**config.mk**
```make
export PLATFORM = ihp-sg13g2
export DESIGN_NAME = mem_port_arbiter_flat
export DESIGN_NICKNAME = d
export VERILOG_FILES = /design/src/rtl/mem_port_arbiter_if.sv /design/src/rtl/mem_port_arbiter.sv /design/src/flat_wrapper.sv
export SDC_FILE = /design/constraint.sdc
export NUM_CORES = 1
export LEC_CHECK = 0
export BUFFER_PORTS_ARGS = -buffer_cell sg13g2_buf_2
export CORE_UTILIZATION = 45
export DETAILED_ROUTE_END_ITERATION = 8
export PLACE_DENSITY = 0.8
export SYNTH_ARGS = -nofsm -noshare
export SYNTH_HDL_FRONTEND = slang
export SYNTH_SLANG_ARGS = --single-unit
```
**constraint.sdc**
```tcl
create_clock -name clock -period 1.25 [get_ports clock]
set_clock_uncertainty 0.15 [all_clocks]
set_input_delay 0.25 -clock clock [delete_from_list [all_inputs] [get_ports clock]]
set_output_delay 0.25 -clock clock [all_outputs]
set_load 0.01 [all_outputs]
```
**src/rtl/mem_port_arbiter_if.sv**
```systemverilog
// External memory port bundle shared by the IF/ME arbiter and the memory.
//   master : arbiter side  (drives address, write data and strobes)
//   slave  : memory side   (drives ext_Ack and ext_RdData)
// Signals:
//   ext_Addr    ADDR_W  external address
//   ext_WrData  DATA_W  external write data
//   ext_RdEn    1       read strobe, held until ack
//   ext_WrEn    1       write strobe, held until ack
//   ext_Ack     1       completion; read data valid in the same cycle
//   ext_RdData  DATA_W  read data
interface mem_port_arbiter_if #(
    parameter int ADDR_W = 32,
    parameter int DATA_W = 32
);
    logic [ADDR_W-1:0] ext_Addr;
    logic [DATA_W-1:0] ext_WrData;
    logic              ext_RdEn;
    logic              ext_WrEn;
    logic              ext_Ack;
    logic [DATA_W-1:0] ext_RdData;

    modport master (
        output ext_Addr, ext_WrData, ext_RdEn, ext_WrEn,
        input  ext_Ack, ext_RdData
    );

    modport slave (
        input  ext_Addr, ext_WrData, ext_RdEn, ext_WrEn,
        output ext_Ack, ext_RdData
    );
endinterface

```
**src/rtl/mem_port_arbiter.sv**
```systemverilog
// Arbiter sharing one external memory port between instruction fetch (IF)
// and the memory stage (ME). ME has priority; a one-shot "owed" flag lets a
// passed-over fetch win the next contended grant. A watchdog aborts accesses
// that are never acknowledged and raises a sticky bus_err.
// Ports:
//   clock, reset            clock and synchronous active-high reset
//   if_ReqEn/if_Addr        fetch read request (held until if_Done)
//   if_RdData/if_Done       fetched word and one-cycle completion pulse
//   me_RdEn/me_WrEn         ME load / store request (held until me_Done)
//   me_Addr/me_WrData       ME address and store data
//   me_RdData/me_Done       load data and one-cycle completion pulse
//   stall                   pipeline freeze (combinational)
//   bus_err                 sticky timeout flag
//   ext                     external memory bus (master side)
module mem_port_arbiter #(
    parameter int ADDR_W  = 32,
    parameter int DATA_W  = 32,
    parameter int TIMEOUT = 255
) (
    input  logic              clock,
    input  logic              reset,
    input  logic              if_ReqEn,
    input  logic [ADDR_W-1:0] if_Addr,
    output logic [DATA_W-1:0] if_RdData,
    output logic              if_Done,
    input  logic              me_RdEn,
    input  logic              me_WrEn,
    input  logic [ADDR_W-1:0] me_Addr,
    input  logic [DATA_W-1:0] me_WrData,
    output logic [DATA_W-1:0] me_RdData,
    output logic              me_Done,
    output logic              stall,
    output logic              bus_err,
    mem_port_arbiter_if.master ext
);

    typedef enum logic [1:0] {
        IDLE = 2'd0,
        DATA = 2'd1,
        INST = 2'd2
    } arbState_e;

    localparam logic [7:0] TIMEOUT_CNT = 8'(TIMEOUT);

    arbState_e         state;
    arbState_e         nextState;
    logic              ifOwed;
    logic              nextOwed;
    logic [7:0]        timeoutCnt;
    logic [7:0]        cntInc;
    logic              grantMe;
    logic              grantIf;
    logic              ackSeen;
    logic              abort;
    logic              meReq;
    logic [ADDR_W-1:0] addrReg;
    logic [DATA_W-1:0] wrDataReg;
    logic              rdStrobeReg;
    logic              wrStrobeReg;

    assign meReq = me_RdEn | me_WrEn;

    // Next-state, grant and completion decode.
    always_comb begin
        nextState = state;
        nextOwed  = ifOwed;
        grantMe   = 1'b0;
        grantIf   = 1'b0;
        ackSeen   = 1'b0;
        abort     = 1'b0;
        cntInc    = timeoutCnt + 8'd1;
        case (state)
            IDLE: begin
                if (meReq) begin
                    if (ifOwed && if_ReqEn) begin
                        nextState = INST;
                        nextOwed  = 1'b0;
                        grantIf   = 1'b1;
                    end else begin
                        // Fetch was passed over: it wins the next contention.
                        nextState = DATA;
                        nextOwed  = if_ReqEn;
                        grantMe   = 1'b1;
                    end
                end else if (if_ReqEn) begin
                    nextState = INST;
                    nextOwed  = 1'b0;
                    grantIf   = 1'b1;
                end else begin
                    nextState = IDLE;
                end
            end
            DATA, INST: begin
                // An ack in the final watchdog cycle still completes normally.
                if (ext.ext_Ack) begin
                    ackSeen   = 1'b1;
                    nextState = IDLE;
                end else if (cntInc == TIMEOUT_CNT) begin
                    abort     = 1'b1;
                    nextState = IDLE;
                end else begin
                    nextState = state;
                end
            end
            default: begin
                nextState = IDLE;
            end
        endcase
    end

    // FSM state, fairness flag and watchdog counter.
    always_ff @(posedge clock) begin
        if (reset) begin
            state      <= IDLE;
            ifOwed     <= 1'b0;
            timeoutCnt <= 8'd0;
        end else begin
            state  <= nextState;
            ifOwed <= nextOwed;
            if (grantMe || grantIf) begin
                timeoutCnt <= 8'd0;
            end else if (state != IDLE) begin
                timeoutCnt <= cntInc;
            end else begin
                timeoutCnt <= timeoutCnt;
            end
        end
    end

    // Grant latching: the winner's request drives the external bus.
    always_ff @(posedge clock) begin
        if (reset) begin
            addrReg     <= '0;
            wrDataReg   <= '0;
            rdStrobeReg <= 1'b0;
            wrStrobeReg <= 1'b0;
        end else if (grantMe) begin
            addrReg     <= me_Addr;
            wrDataReg   <= me_WrData;
            // A simultaneous read and write becomes a write only.
            rdStrobeReg <= ~me_WrEn;
            wrStrobeReg <= me_WrEn;
        end else if (grantIf) begin
            addrReg     <= if_Addr;
            wrDataReg   <= '0;
            rdStrobeReg <= 1'b1;
            wrStrobeReg <= 1'b0;
        end else if (ackSeen || abort) begin
            rdStrobeReg <= 1'b0;
            wrStrobeReg <= 1'b0;
        end else begin
            rdStrobeReg <= rdStrobeReg;
            wrStrobeReg <= wrStrobeReg;
        end
    end

    // Completion pulses, returned read data and sticky error flag.
    always_ff @(posedge clock) begin
        if (reset) begin
            if_Done   <= 1'b0;
            me_Done   <= 1'b0;
            if_RdData <= '0;
            me_RdData <= '0;
            bus_err   <= 1'b0;
        end else begin
            if_Done <= (ackSeen || abort) && (state == INST);
            me_Done <= (ackSeen || abort) && (state == DATA);
            if (state == INST && ackSeen) begin
                if_RdData <= ext.ext_RdData;
            end else if (state == INST && abort) begin
                if_RdData <= '0;
            end else begin
                if_RdData <= if_RdData;
            end
            if (state == DATA && ackSeen && rdStrobeReg) begin
                me_RdData <= ext.ext_RdData;
            end else if (state == DATA && abort) begin
                me_RdData <= '0;
            end else begin
                me_RdData <= me_RdData;
            end
            if (abort) begin
                bus_err <= 1'b1;
            end else begin
                bus_err <= bus_err;
            end
        end
    end

    assign ext.ext_Addr   = addrReg;
    assign ext.ext_WrData = wrDataReg;
    assign ext.ext_RdEn   = rdStrobeReg;
    assign ext.ext_WrEn   = wrStrobeReg;

    assign stall = (meReq & ~me_Done) | (if_ReqEn & ~if_Done);

endmodule

```
**src/flat_wrapper.sv**
```systemverilog
// flat-port wrapper written by rule: the top's interface ports become plain ports
module mem_port_arbiter_flat 
#(
    parameter int ADDR_W  = 32,
    parameter int DATA_W  = 32,
    parameter int TIMEOUT = 255
)
  (clock, reset, if_ReqEn, if_Addr, if_RdData, if_Done, me_RdEn, me_WrEn, me_Addr, me_WrData, me_RdData, me_Done, stall, bus_err, ext_ext_Addr, ext_ext_WrData, ext_ext_RdEn, ext_ext_WrEn, ext_ext_Ack, ext_ext_RdData);
  mem_port_arbiter_if #(.ADDR_W(ADDR_W), .DATA_W(DATA_W)) ext_i ();
  input  logic clock;
  input  logic reset;
  input  logic if_ReqEn;
  input  logic [ADDR_W-1:0] if_Addr;
  output logic [DATA_W-1:0] if_RdData;
  output logic if_Done;
  input  logic me_RdEn;
  input  logic me_WrEn;
  input  logic [ADDR_W-1:0] me_Addr;
  input  logic [DATA_W-1:0] me_WrData;
  output logic [DATA_W-1:0] me_RdData;
  output logic me_Done;
  output logic stall;
  output logic bus_err;
  output wire logic [$bits(ext_i.ext_Addr)-1:0] ext_ext_Addr;
  output wire logic [$bits(ext_i.ext_WrData)-1:0] ext_ext_WrData;
  output wire logic [$bits(ext_i.ext_RdEn)-1:0] ext_ext_RdEn;
  output wire logic [$bits(ext_i.ext_WrEn)-1:0] ext_ext_WrEn;
  input wire logic [$bits(ext_i.ext_Ack)-1:0] ext_ext_Ack;
  input wire logic [$bits(ext_i.ext_RdData)-1:0] ext_ext_RdData;
  assign ext_ext_Addr = ext_i.ext_Addr;
  assign ext_ext_WrData = ext_i.ext_WrData;
  assign ext_ext_RdEn = ext_i.ext_RdEn;
  assign ext_ext_WrEn = ext_i.ext_WrEn;
  assign ext_i.ext_Ack = ext_ext_Ack;
  assign ext_i.ext_RdData = ext_ext_RdData;
  mem_port_arbiter #(.ADDR_W(ADDR_W), .DATA_W(DATA_W), .TIMEOUT(TIMEOUT)) u_core (.clock(clock), .reset(reset), .if_ReqEn(if_ReqEn), .if_Addr(if_Addr), .if_RdData(if_RdData), .if_Done(if_Done), .me_RdEn(me_RdEn), .me_WrEn(me_WrEn), .me_Addr(me_Addr), .me_WrData(me_WrData), .me_RdData(me_RdData), .me_Done(me_Done), .stall(stall), .bus_err(bus_err), .ext(ext_i));
endmodule
```
==> results of run 1 <==
-- cell usage after synthesis --
cell type | count | area share
buf_4 | 3 | 0.0036
buf_1 | 47 | 0.028
dfrbpq_1 | 144 | 0.58
tiehi | 1 | 0.00060
buf_2 | 8 | 0.0060
or3_1 | 1 | 0.0010
buf_8 | 7 | 0.014
a221oi_1 | 32 | 0.038
nand4_1 | 2 | 0.0018
nand2_1 | 45 | 0.027
nand3_1 | 66 | 0.049
xnor2_1 | 5 | 0.0060
nor2_2 | 4 | 0.0036
nor2b_1 | 2 | 0.0015
nor2_1 | 11 | 0.0066
nand2b_1 | 5 | 0.0037
and4_1 | 1 | 0.0012
and2_1 | 3 | 0.0022
o21ai_1 | 7 | 0.0052
xor2_1 | 2 | 0.0024
nor3_1 | 1 | 0.00075
nor4_1 | 3 | 0.0027
inv_1 | 69 | 0.031
a21oi_2 | 19 | 0.023
a21o_1 | 1 | 0.0010
mux2_1 | 1 | 0.0015
nand3b_1 | 1 | 0.0010
nor3_2 | 1 | 0.0013
and4_2 | 1 | 0.0013
or2_1 | 1 | 0.00075
a22oi_1 | 97 | 0.087
nor4_2 | 1 | 0.0018
a21oi_1 | 82 | 0.061
-- routing by layer --
| layer | up-vias | part of all wire | track usage |
|---|---|---|---|
| Metal2 | 4020 | 0.50 | 0.3744 |
| Metal1 | 3758 | - | - |
| Metal3 | 559 | 0.41 | 0.2069 |
| Metal5 | - | 0.0012 | 0 |
| Metal4 | 11 | 0.092 | 0.008393 |
-- through the flow --
stage	hold WS (ps)	setup WS, ps	total power, uW	utilization
floorplan	144.8	6.364	7767	-
global placement	134.7	-71.50	8726	0.6238
detailed placement	141.2	-128.3	8780	0.6246
CTS	25.38	5.443	14580	0.7666
global route	24.43	-161.5	15370	0.7743
finish	48.45	-129.7	15000	0.7743
-- tightest hold or removal path, stage by stage --
cell	delay, ps
buf_2	100
buf_4	140
a21oi_1	40
-- where the power goes --
| group | internal [uW] | switching [uW] |
|---|---|---|
| sequential | 6770 | 195 |
| combinational | 1180 | 1200 |
| clock | 3830 | 1830 |
-- cell families after synthesis --
| kind of cell | count (synthesis) | synth area share |
|---|---|---|
| flip-flops | 144 | 0.5831 |
| XOR/XNOR | 7 | 0.008398 |
| AO/OA/AOI/OAI | 238 | 0.2160 |
| multiplexers | 1 | 0.001500 |
| AND/OR/NAND/NOR | 149 | 0.1080 |
| other | 1 | 0.0005999 |
| buffers and inverters | 134 | 0.08248 |
-- how the worst min path moves through the flow --
stage,cells after the start,to,startpoint
finish,3,u_core.me_RdData[21],reset
global route,3,u_core.me_RdData[21],reset
CTS,3,u_core.me_RdData[21],reset
detailed placement,2,u_core.bus_err,u_core.bus_err
global placement,2,u_core.bus_err,u_core.bus_err
floorplan,2,u_core.bus_err,u_core.bus_err
-- registers in the layout, indices dropped and copies added, names as in the netlist --
signal / cells
u_core.bus_err: 1
u_core.ext.ext_Addr: 32
u_core.ext.ext_RdEn: 1
u_core.ext.ext_WrData: 32
u_core.ext.ext_WrEn: 1
u_core.ifOwed: 1
u_core.if_Done: 1
u_core.if_RdData: 32
u_core.me_Done: 1
u_core.me_RdData: 32
u_core.state: 2
u_core.timeoutCnt: 8
-- layout make-up --
class,instances,area [sq um]
inverter,69,377.4
timing repair buffer,538,6445
clock buffer,49,1504
sequential,144,7065
fill,962,6004
clock inverter,16,87.09
tie,144,1045
multi-input combinational,395,4077
-- timing repair --
action,4_1_cts,5_1_grt
endpoints found under the hold margin,129,0
endpoints found under the setup margin,70,103
pin swaps,4,35
resized for setup,7,24
hold buffers,130,0
setup buffers,5,9
==> metrics.csv, run 1 <==
metric;value;unit
status;complete, but fails checks;
failing checks;fanout limit, setup timing;
die area;39600;sq um
PwrDens;728.1;nW/um^2
period utilization;1.104;
# diodes;0;
CTS clk-pin slew, worst paths;30;ps
max incr delay on CP;190;ps
final instance area;20600;sq um
CP cell instances;or2_1 -> buf_2 -> nor4_2 -> buf_8 -> buf_4 -> a22oi_1 -> inv_1;
antenna violations before repair;0;
post-route worst setup slack;-129.7;ps
Hold Fails Final Rpt;0;
RR Endpoint;u_core.ext.ext_WrData[29];
Slew HR;0.9116;
Boundary Pins;268;
unrepaired setup endpoints after global routing;true;
Slew @ Worst Pin;221.7;ps
Skew-Pair Late Insertion Delay;370;ps
Setup TNS;-2578;ps
Max FO, Critical Path;8;
DRC;0;
vias per inst;6.161;
CP Depth;7;
post-place instance area;16620;sq um
setup violators final;54;
critical path type;flop to flop;
reg2reg path depth;7;
nature of the critical path endpoint;flop;
drt first pass iters;5;
per-cell routed wire length;34.00;um
area growth from synthesis to layout;70.22;%
required time worst endpoint;1340;ps
non-filler cells, final;1355;
vias;8348;
dpl cells;1147;
commonest non-fill, non-tap cell in the layout;buf_2;
Worst Setup EP;u_core.ext.ext_WrData[29];
gr ovfl total;0;
starting density of the core;0.4549;
largest net degree at the start of global routing;17;
vias in the first global route;8047;
R2R Setup Slk;-130;ps
sequential share of the synthesized area;0.5831;
n_taps;0;
Die Y;199.0;um
antenna-violating nets left;0;
fin. max-slew vios;0;
Total GRT Usage;0.1428;
# clock sinks;144;
average cell area after synthesis;17.96;sq um
Die Width;199.0;um
share of layout cells above drive strength 1;0.3247;
synth warn;1;
root buffer cell;buf_8;
Nets;1475;
row count;43;
gpl congestion;0.5737;
Core Area;26600;sq um
H-tree Lvls;5;
crit path from;u_core.state[1];
Crit path max-delay family;buffers and inverters;
Seq cells post-synth;144;
DP HPWL;25510;um
worst vdd ir;0.06400;V
Bufs and invs on worst path;4;
FMAX;0.7248;GHz
minimum clock period;1380;ps
startpoint type of the worst setup path;flop;
worst path arrival time;1470;ps
max-fanout violation count;1;
Critical Path Slowest Stage Cell;dfrbpq_2;
Crit Reg-Reg Startpoint;u_core.state[1];
Yosys cell types;33;
CTS tree;done;
cts bufs inserted;49;
WL final;46070;um
max_cap viols;0;
Synth Instances;674;
IO Port Bufs;267;
first-pass GRT wire length;63450;um
WL Metal2;22870;um
WL Metal3;18910;um
most frequent cells in the layout;buf_2, tiehi, dfrbpq_1, dlygate4sd3_1, a22oi_1;
Longest Clk Path Bufs;3;
Mapped Area;12100;sq um
Leakage;0.5998;uW
number of DRC markers in iteration 0;757;
Worst Hold Class;primary input to flop;
Metal4 Wirelength;4235;um
No activity file was read; power rests on OpenSTA's default activity.
==> run 2, diff against run 1 <==
Settings changed: CORE_UTILIZATION 45 to 46, PLACE_DENSITY 0.8 to 0.82.
==> metrics.csv, run 2 (synthesis gave the netlist of run 1 again) <==
metric;value;unit;change
H-tree Lvls;5;;unchanged
Die Y;197.2;um;-0.90%
worst vdd ir;0.01234;V;-81%
period utilization;1.034;;-0.06934
root buffer cell;buf_8;;
DRC;0;;unchanged
Max FO, Critical Path;7;;-1
IO Port Bufs;267;;unchanged
Nets;1476;;+0.068%
max-fanout violation count;1;;unchanged
# clock sinks;144;;unchanged
share of layout cells above drive strength 1;0.3223;;-0.002452
cts bufs inserted;49;;unchanged
FMAX;0.7734;GHz;+6.7%
gpl congestion;0.5617;;-2.1%
R2R Setup Slk;-40;ps;+90 ps
Hold Fails Final Rpt;0;;unchanged
n_taps;0;;unchanged
starting density of the core;0.4712;;+0.01636
first-pass GRT wire length;58940;um;-7.1%
Core Area;25680;sq um;-3.5%
row count;42;;-2.3%
largest net degree at the start of global routing;17;;unchanged
gr ovfl total;0;;unchanged
post-route worst setup slack;-43.05;ps;+86.68 ps
Boundary Pins;268;;unchanged
minimum clock period;1293;ps;-86.68 ps
drt first pass iters;5;;unchanged
antenna-violating nets left;0;;unchanged
Leakage;0.5413;uW;-9.8%
WL final;42980;um;-6.7%
Skew-Pair Late Insertion Delay;370;ps;about the same
DP HPWL;25160;um;-1.4%
Total GRT Usage;0.1337;;-0.009100
status;complete, but fails checks;;
Worst Hold Class;primary input to flop;;
worst path arrival time;1340;ps;-130 ps
antenna violations before repair;0;;unchanged
dpl cells;1146;;-0.087%
most frequent cells in the layout;buf_2, tiehi, dfrbpq_1, dlygate4sd3_1, a22oi_1;;
# diodes;0;;unchanged
CTS tree;done;;
max_cap viols;0;;unchanged
fin. max-slew vios;0;;unchanged
dpl ws;-67.94;ps;+60.33 ps
area growth from synthesis to layout;70.00;%;
PwrDens;721.8;nW/um^2;-0.86%
required time worst endpoint;1300;ps;-40 ps
Slew @ Worst Pin;212.6;ps;-9.082 ps
vias per inst;6.055;;-1.7%
number of DRC markers in iteration 0;771;;+1.8%
CTS clk-pin slew, worst paths;30;ps;about the same
startpoint type of the worst setup path;flop;;
vias in the first global route;7817;;-2.9%
unrepaired setup endpoints after global routing;true;;
nature of the critical path endpoint;flop;;
commonest non-fill, non-tap cell in the layout;buf_2;;
Die Width;197.2;um;-0.90%
die area;38890;sq um;-1.8%
fin util;0.8011;;+0.02679
Longest Clk Path Bufs;3;;unchanged
Slew HR;0.9152;;+0.003623
failing checks;fanout limit, setup timing;;
critical path type;flop to flop;;
per-cell routed wire length;31.69;um;-6.8%
setup violators final;14;;-74%
non-filler cells, final;1356;;+0.074%
vias;8211;;-1.6%
[run 2: changes by cell type in the layout (fill, tap and decap cells not counted), moves of 2 or more]
cell and change:
buf_4 -10, buf_1 +8, a21oi_1 -3, a21oi_2 +3, buf_2 +2, dfrbpq_1 -2, dfrbpq_2 +2
[run 2: power breakdown]
group / internal, uW / switching [uW]
Sequential: 6770 / 191
Combinational: 1110 / 1130
Clock: 3830 / 1820
[run 2: layer usage]
metal	GRT usage	routed length (um)	vias to the layer above
Metal1	-	-	3751
Metal2	0.3457	21600	3909
Metal3	0.1946	17630	532
Metal4	0.01174	3635	19
Metal5	0.0006296	116	-
[run 2: worst paths after layout]
kind,cells past startpoint,startpoint,to
worst max-delay path,7,u_core.state[1],u_core.ext.ext_Addr[20]
worst min-delay path,5,if_ReqEn,u_core.ifOwed
worst max register to register,7,u_core.state[1],u_core.ext.ext_Addr[20]
worst min register to register,2,u_core.ext.ext_Addr[29],u_core.ext.ext_Addr[29]
[run 2: worst max-delay path, stage by stage, from the launching register on]
cell and delay, ps:
dfrbpq_2 190, or2_1 140, nor3_2 120, buf_2 110, buf_8 90, buf_8 80
a21oi_2 50, a221oi_1 200
[run 2: final cells by class]
class / count / area, sq um
Clock buffer: 49 / 1504
Inverter: 69 / 375.6
Timing Repair Buffer: 539 / 6399
Multi-Input combinational cell: 395 / 4093
Clock inverter: 16 / 87.09
Sequential cell: 144 / 7069
Tie cell: 144 / 1045
Fill cell: 904 / 5108
[run 2: metrics by stage]
stage               total power [uW]  hold WS [ps]  area [sq um]  TNS, ps
finish                         14850         48.93         20570   -259.0
global route                   15230         46.27         20570    -1767
CTS                            14450         6.843         20060   -19.59
detailed placement              8636         142.9         16280    -1327
global placement                8581         132.1         16280   -76.44
floorplan                       7767         144.8         13140        0
[run 2: repair_timing]
item,4_1_cts,5_1_grt
hold endpoints to repair,129,0
pin swaps,6,54
setup buffers,3,13
hold buffers,130,0
endpoints found under the setup margin,16,108
resized for setup,5,59
==> run 3, diff against run 2 <==
Settings changed: CORE_UTILIZATION 46 to 55, PLACE_DENSITY 0.82 to 0.91.
Clock period 1.25 ns to 1.7 ns, I/O delays scaled along.
==> metrics.csv, run 3 (synthesis gave the netlist of run 1 again) <==
metric;value;unit;change
commonest non-fill, non-tap cell in the layout;buf_2;;
Crit Reg-Reg Startpoint;u_core.state[1];;
Bufs and invs on worst path;2;;-1
antenna violations before repair;0;;unchanged
# diodes;0;;unchanged
WL Metal3;15930;um;-9.6%
PwrDens;584.6;nW/um^2;-19%
max-fanout violation count;1;;unchanged
CTS tree;done;;
nature of the critical path endpoint;flop;;
Longest Clk Path Bufs;3;;unchanged
Leakage;0.3770;uW;-30%
non-filler cells, final;1218;;-10%
number of DRC markers in iteration 0;752;;-2.5%
Core Area;21240;sq um;-17%
Crit path max-delay family;simple AND/OR/NAND/NOR gates;;
Boundary Pins;268;;unchanged
most frequent cells in the layout;buf_2, dfrbpq_1, tiehi, a22oi_1, inv_1;;
FMAX;0.6499;GHz;-16%
starting density of the core;0.5699;;+0.09865
Top Layer Used;Metal4;;
Worst Hold Class;primary input to flop;;
antenna-violating nets left;0;;unchanged
status;complete, but fails checks;;
max incr delay on CP;270;ps;+70 ps
period utilization;0.9051;;-0.1293
gpl congestion;0.5614;;about the same
Hold Fails Final Rpt;0;;unchanged
hold path startpoint;me_WrData[6];;
FILL cells;670;;-26%
Nets;1338;;-9.3%
final instance area;17950;sq um;-13%
minimum clock period;1539;ps;+245.6 ps
vias in the first global route;7297;;-6.7%
area growth from synthesis to layout;48.29;%;
dpl cells;1120;;-2.3%
fin. max-slew vios;0;;unchanged
WL final;38310;um;-11%
Post-CTS Setup Bufs;0;;-3
unrepaired setup endpoints after global routing;false;;
Slew @ Worst Pin;389.2;ps;+176.5 ps
dpl ws;140.7;ps;+208.7 ps
IO Port Bufs;267;;unchanged
row count;38;;-9.5%
drt first pass iters;5;;unchanged
failing checks;fanout limit;;
post-place instance area;15820;sq um;-2.9%
Metal4 Wirelength;3469;um;-4.6%
first-pass GRT wire length;56040;um;-4.9%
setup violators final;0;;-14
post-route worst setup slack;161.3;ps;+204.4 ps
DRC;0;;unchanged
startpoint type of the worst setup path;flop;;
share of layout cells above drive strength 1;0.2964;;-0.02588
Max FO, Critical Path;8;;+1
Critical Path Slowest Stage Cell;nor3_2;;
Total GRT Usage;0.1482;;+0.01457
crit path from;u_core.state[1];;
Slew HR;0.8448;;-0.07041
WL Metal2;18920;um;-12%
gr ovfl total;0;;unchanged
fin util;0.8451;;+0.04398
largest net degree at the start of global routing;17;;unchanged
Die Y;183.3;um;-7.0%
root buffer cell;buf_8;;
n_taps;0;;unchanged
Die Width;183.3;um;-7.0%
DP HPWL;25020;um;-0.53%
H-tree Lvls;5;;unchanged
worst path arrival time;1590;ps;+250 ps
vias per inst;6.171;;+1.9%
per-cell routed wire length;31.45;um;-0.76%
critical path type;flop to flop;;
max_cap viols;0;;unchanged
required time worst endpoint;1760;ps;+460 ps
CP cell instances;or2_1 -> nor3_2 -> buf_8 -> buf_4 -> a21oi_2 -> a221oi_1;;
vias;7516;;-8.5%
CTS clk-pin slew, worst paths;30;ps;about the same
# clock sinks;144;;unchanged
Skew-Pair Late Insertion Delay;370;ps;about the same
worst vdd ir;0.007732;V;-37%
die area;33610;sq um;-14%
Setup TNS;0;ps;+259.0 ps
cts bufs inserted;49;;unchanged
run 3: changes by cell type in the layout (fill, tap and decap cells not counted), sizes merged:
cell / delta
dlygate4sd3: -97
buf: -41
run 3: metrics by stage:
step / hold WS, ps / total power [uW]
2_1_floorplan: 144.8 / 5711
3_3_place_gp: 139.8 / 6199
3_5_place_dp: 146.1 / 6252
4_1_cts: 0.2129 / 10360
5_1_grt: 1.443 / 10760
6_report: 22.01 / 10490
run 3: metal layers:
metal,vias up,GRT usage
Metal2,3548,0.3862
Metal4,0,0.01723
Metal5,-,0
Metal1,3472,-
Metal3,496,0.2112
run 3: path summary, 6_finish.rpt:
check	endpoint	slack [ps]	cells past startpoint
hold reg to reg	u_core.ext.ext_Addr[28]	150	2
hold / removal	u_core.ext.ext_WrData[6]	20	3
setup / recovery	u_core.ext.ext_Addr[16]	160	6
setup reg to reg	u_core.ext.ext_Addr[16]	160	6
run 3: power by group:
| part | switching [uW] | internal, uW |
|---|---|---|
| Combinational | 748 | 529 |
| Clock | 1290 | 2820 |
| Sequential | 136 | 4980 |
| Total | 2170 | 8320 |
run 3: worst min-delay path: cells and delay by family:
kind | cells | cell delay, ps
AOI/OAI and AO/OA | 1 | 60
buffers and inverters | 2 | 100
run 3: layout make-up:
cell class / instances / area (sq um) / share of cell area
clock inverter: 16 / 87.09 / 0.004853
tie: 144 / 1045 / 0.05823
inverter: 69 / 375.6 / 0.02093
clock buffer: 49 / 1504 / 0.08381
multi-input combinational: 395 / 4042 / 0.2253
sequential: 144 / 7054 / 0.3931
timing repair buffer: 401 / 3837 / 0.2138
run 3: timing repair:
item,4_1_cts,5_1_grt
hold buffers,29,4
hold endpoints to repair,29,4
gates resized for setup,0,0
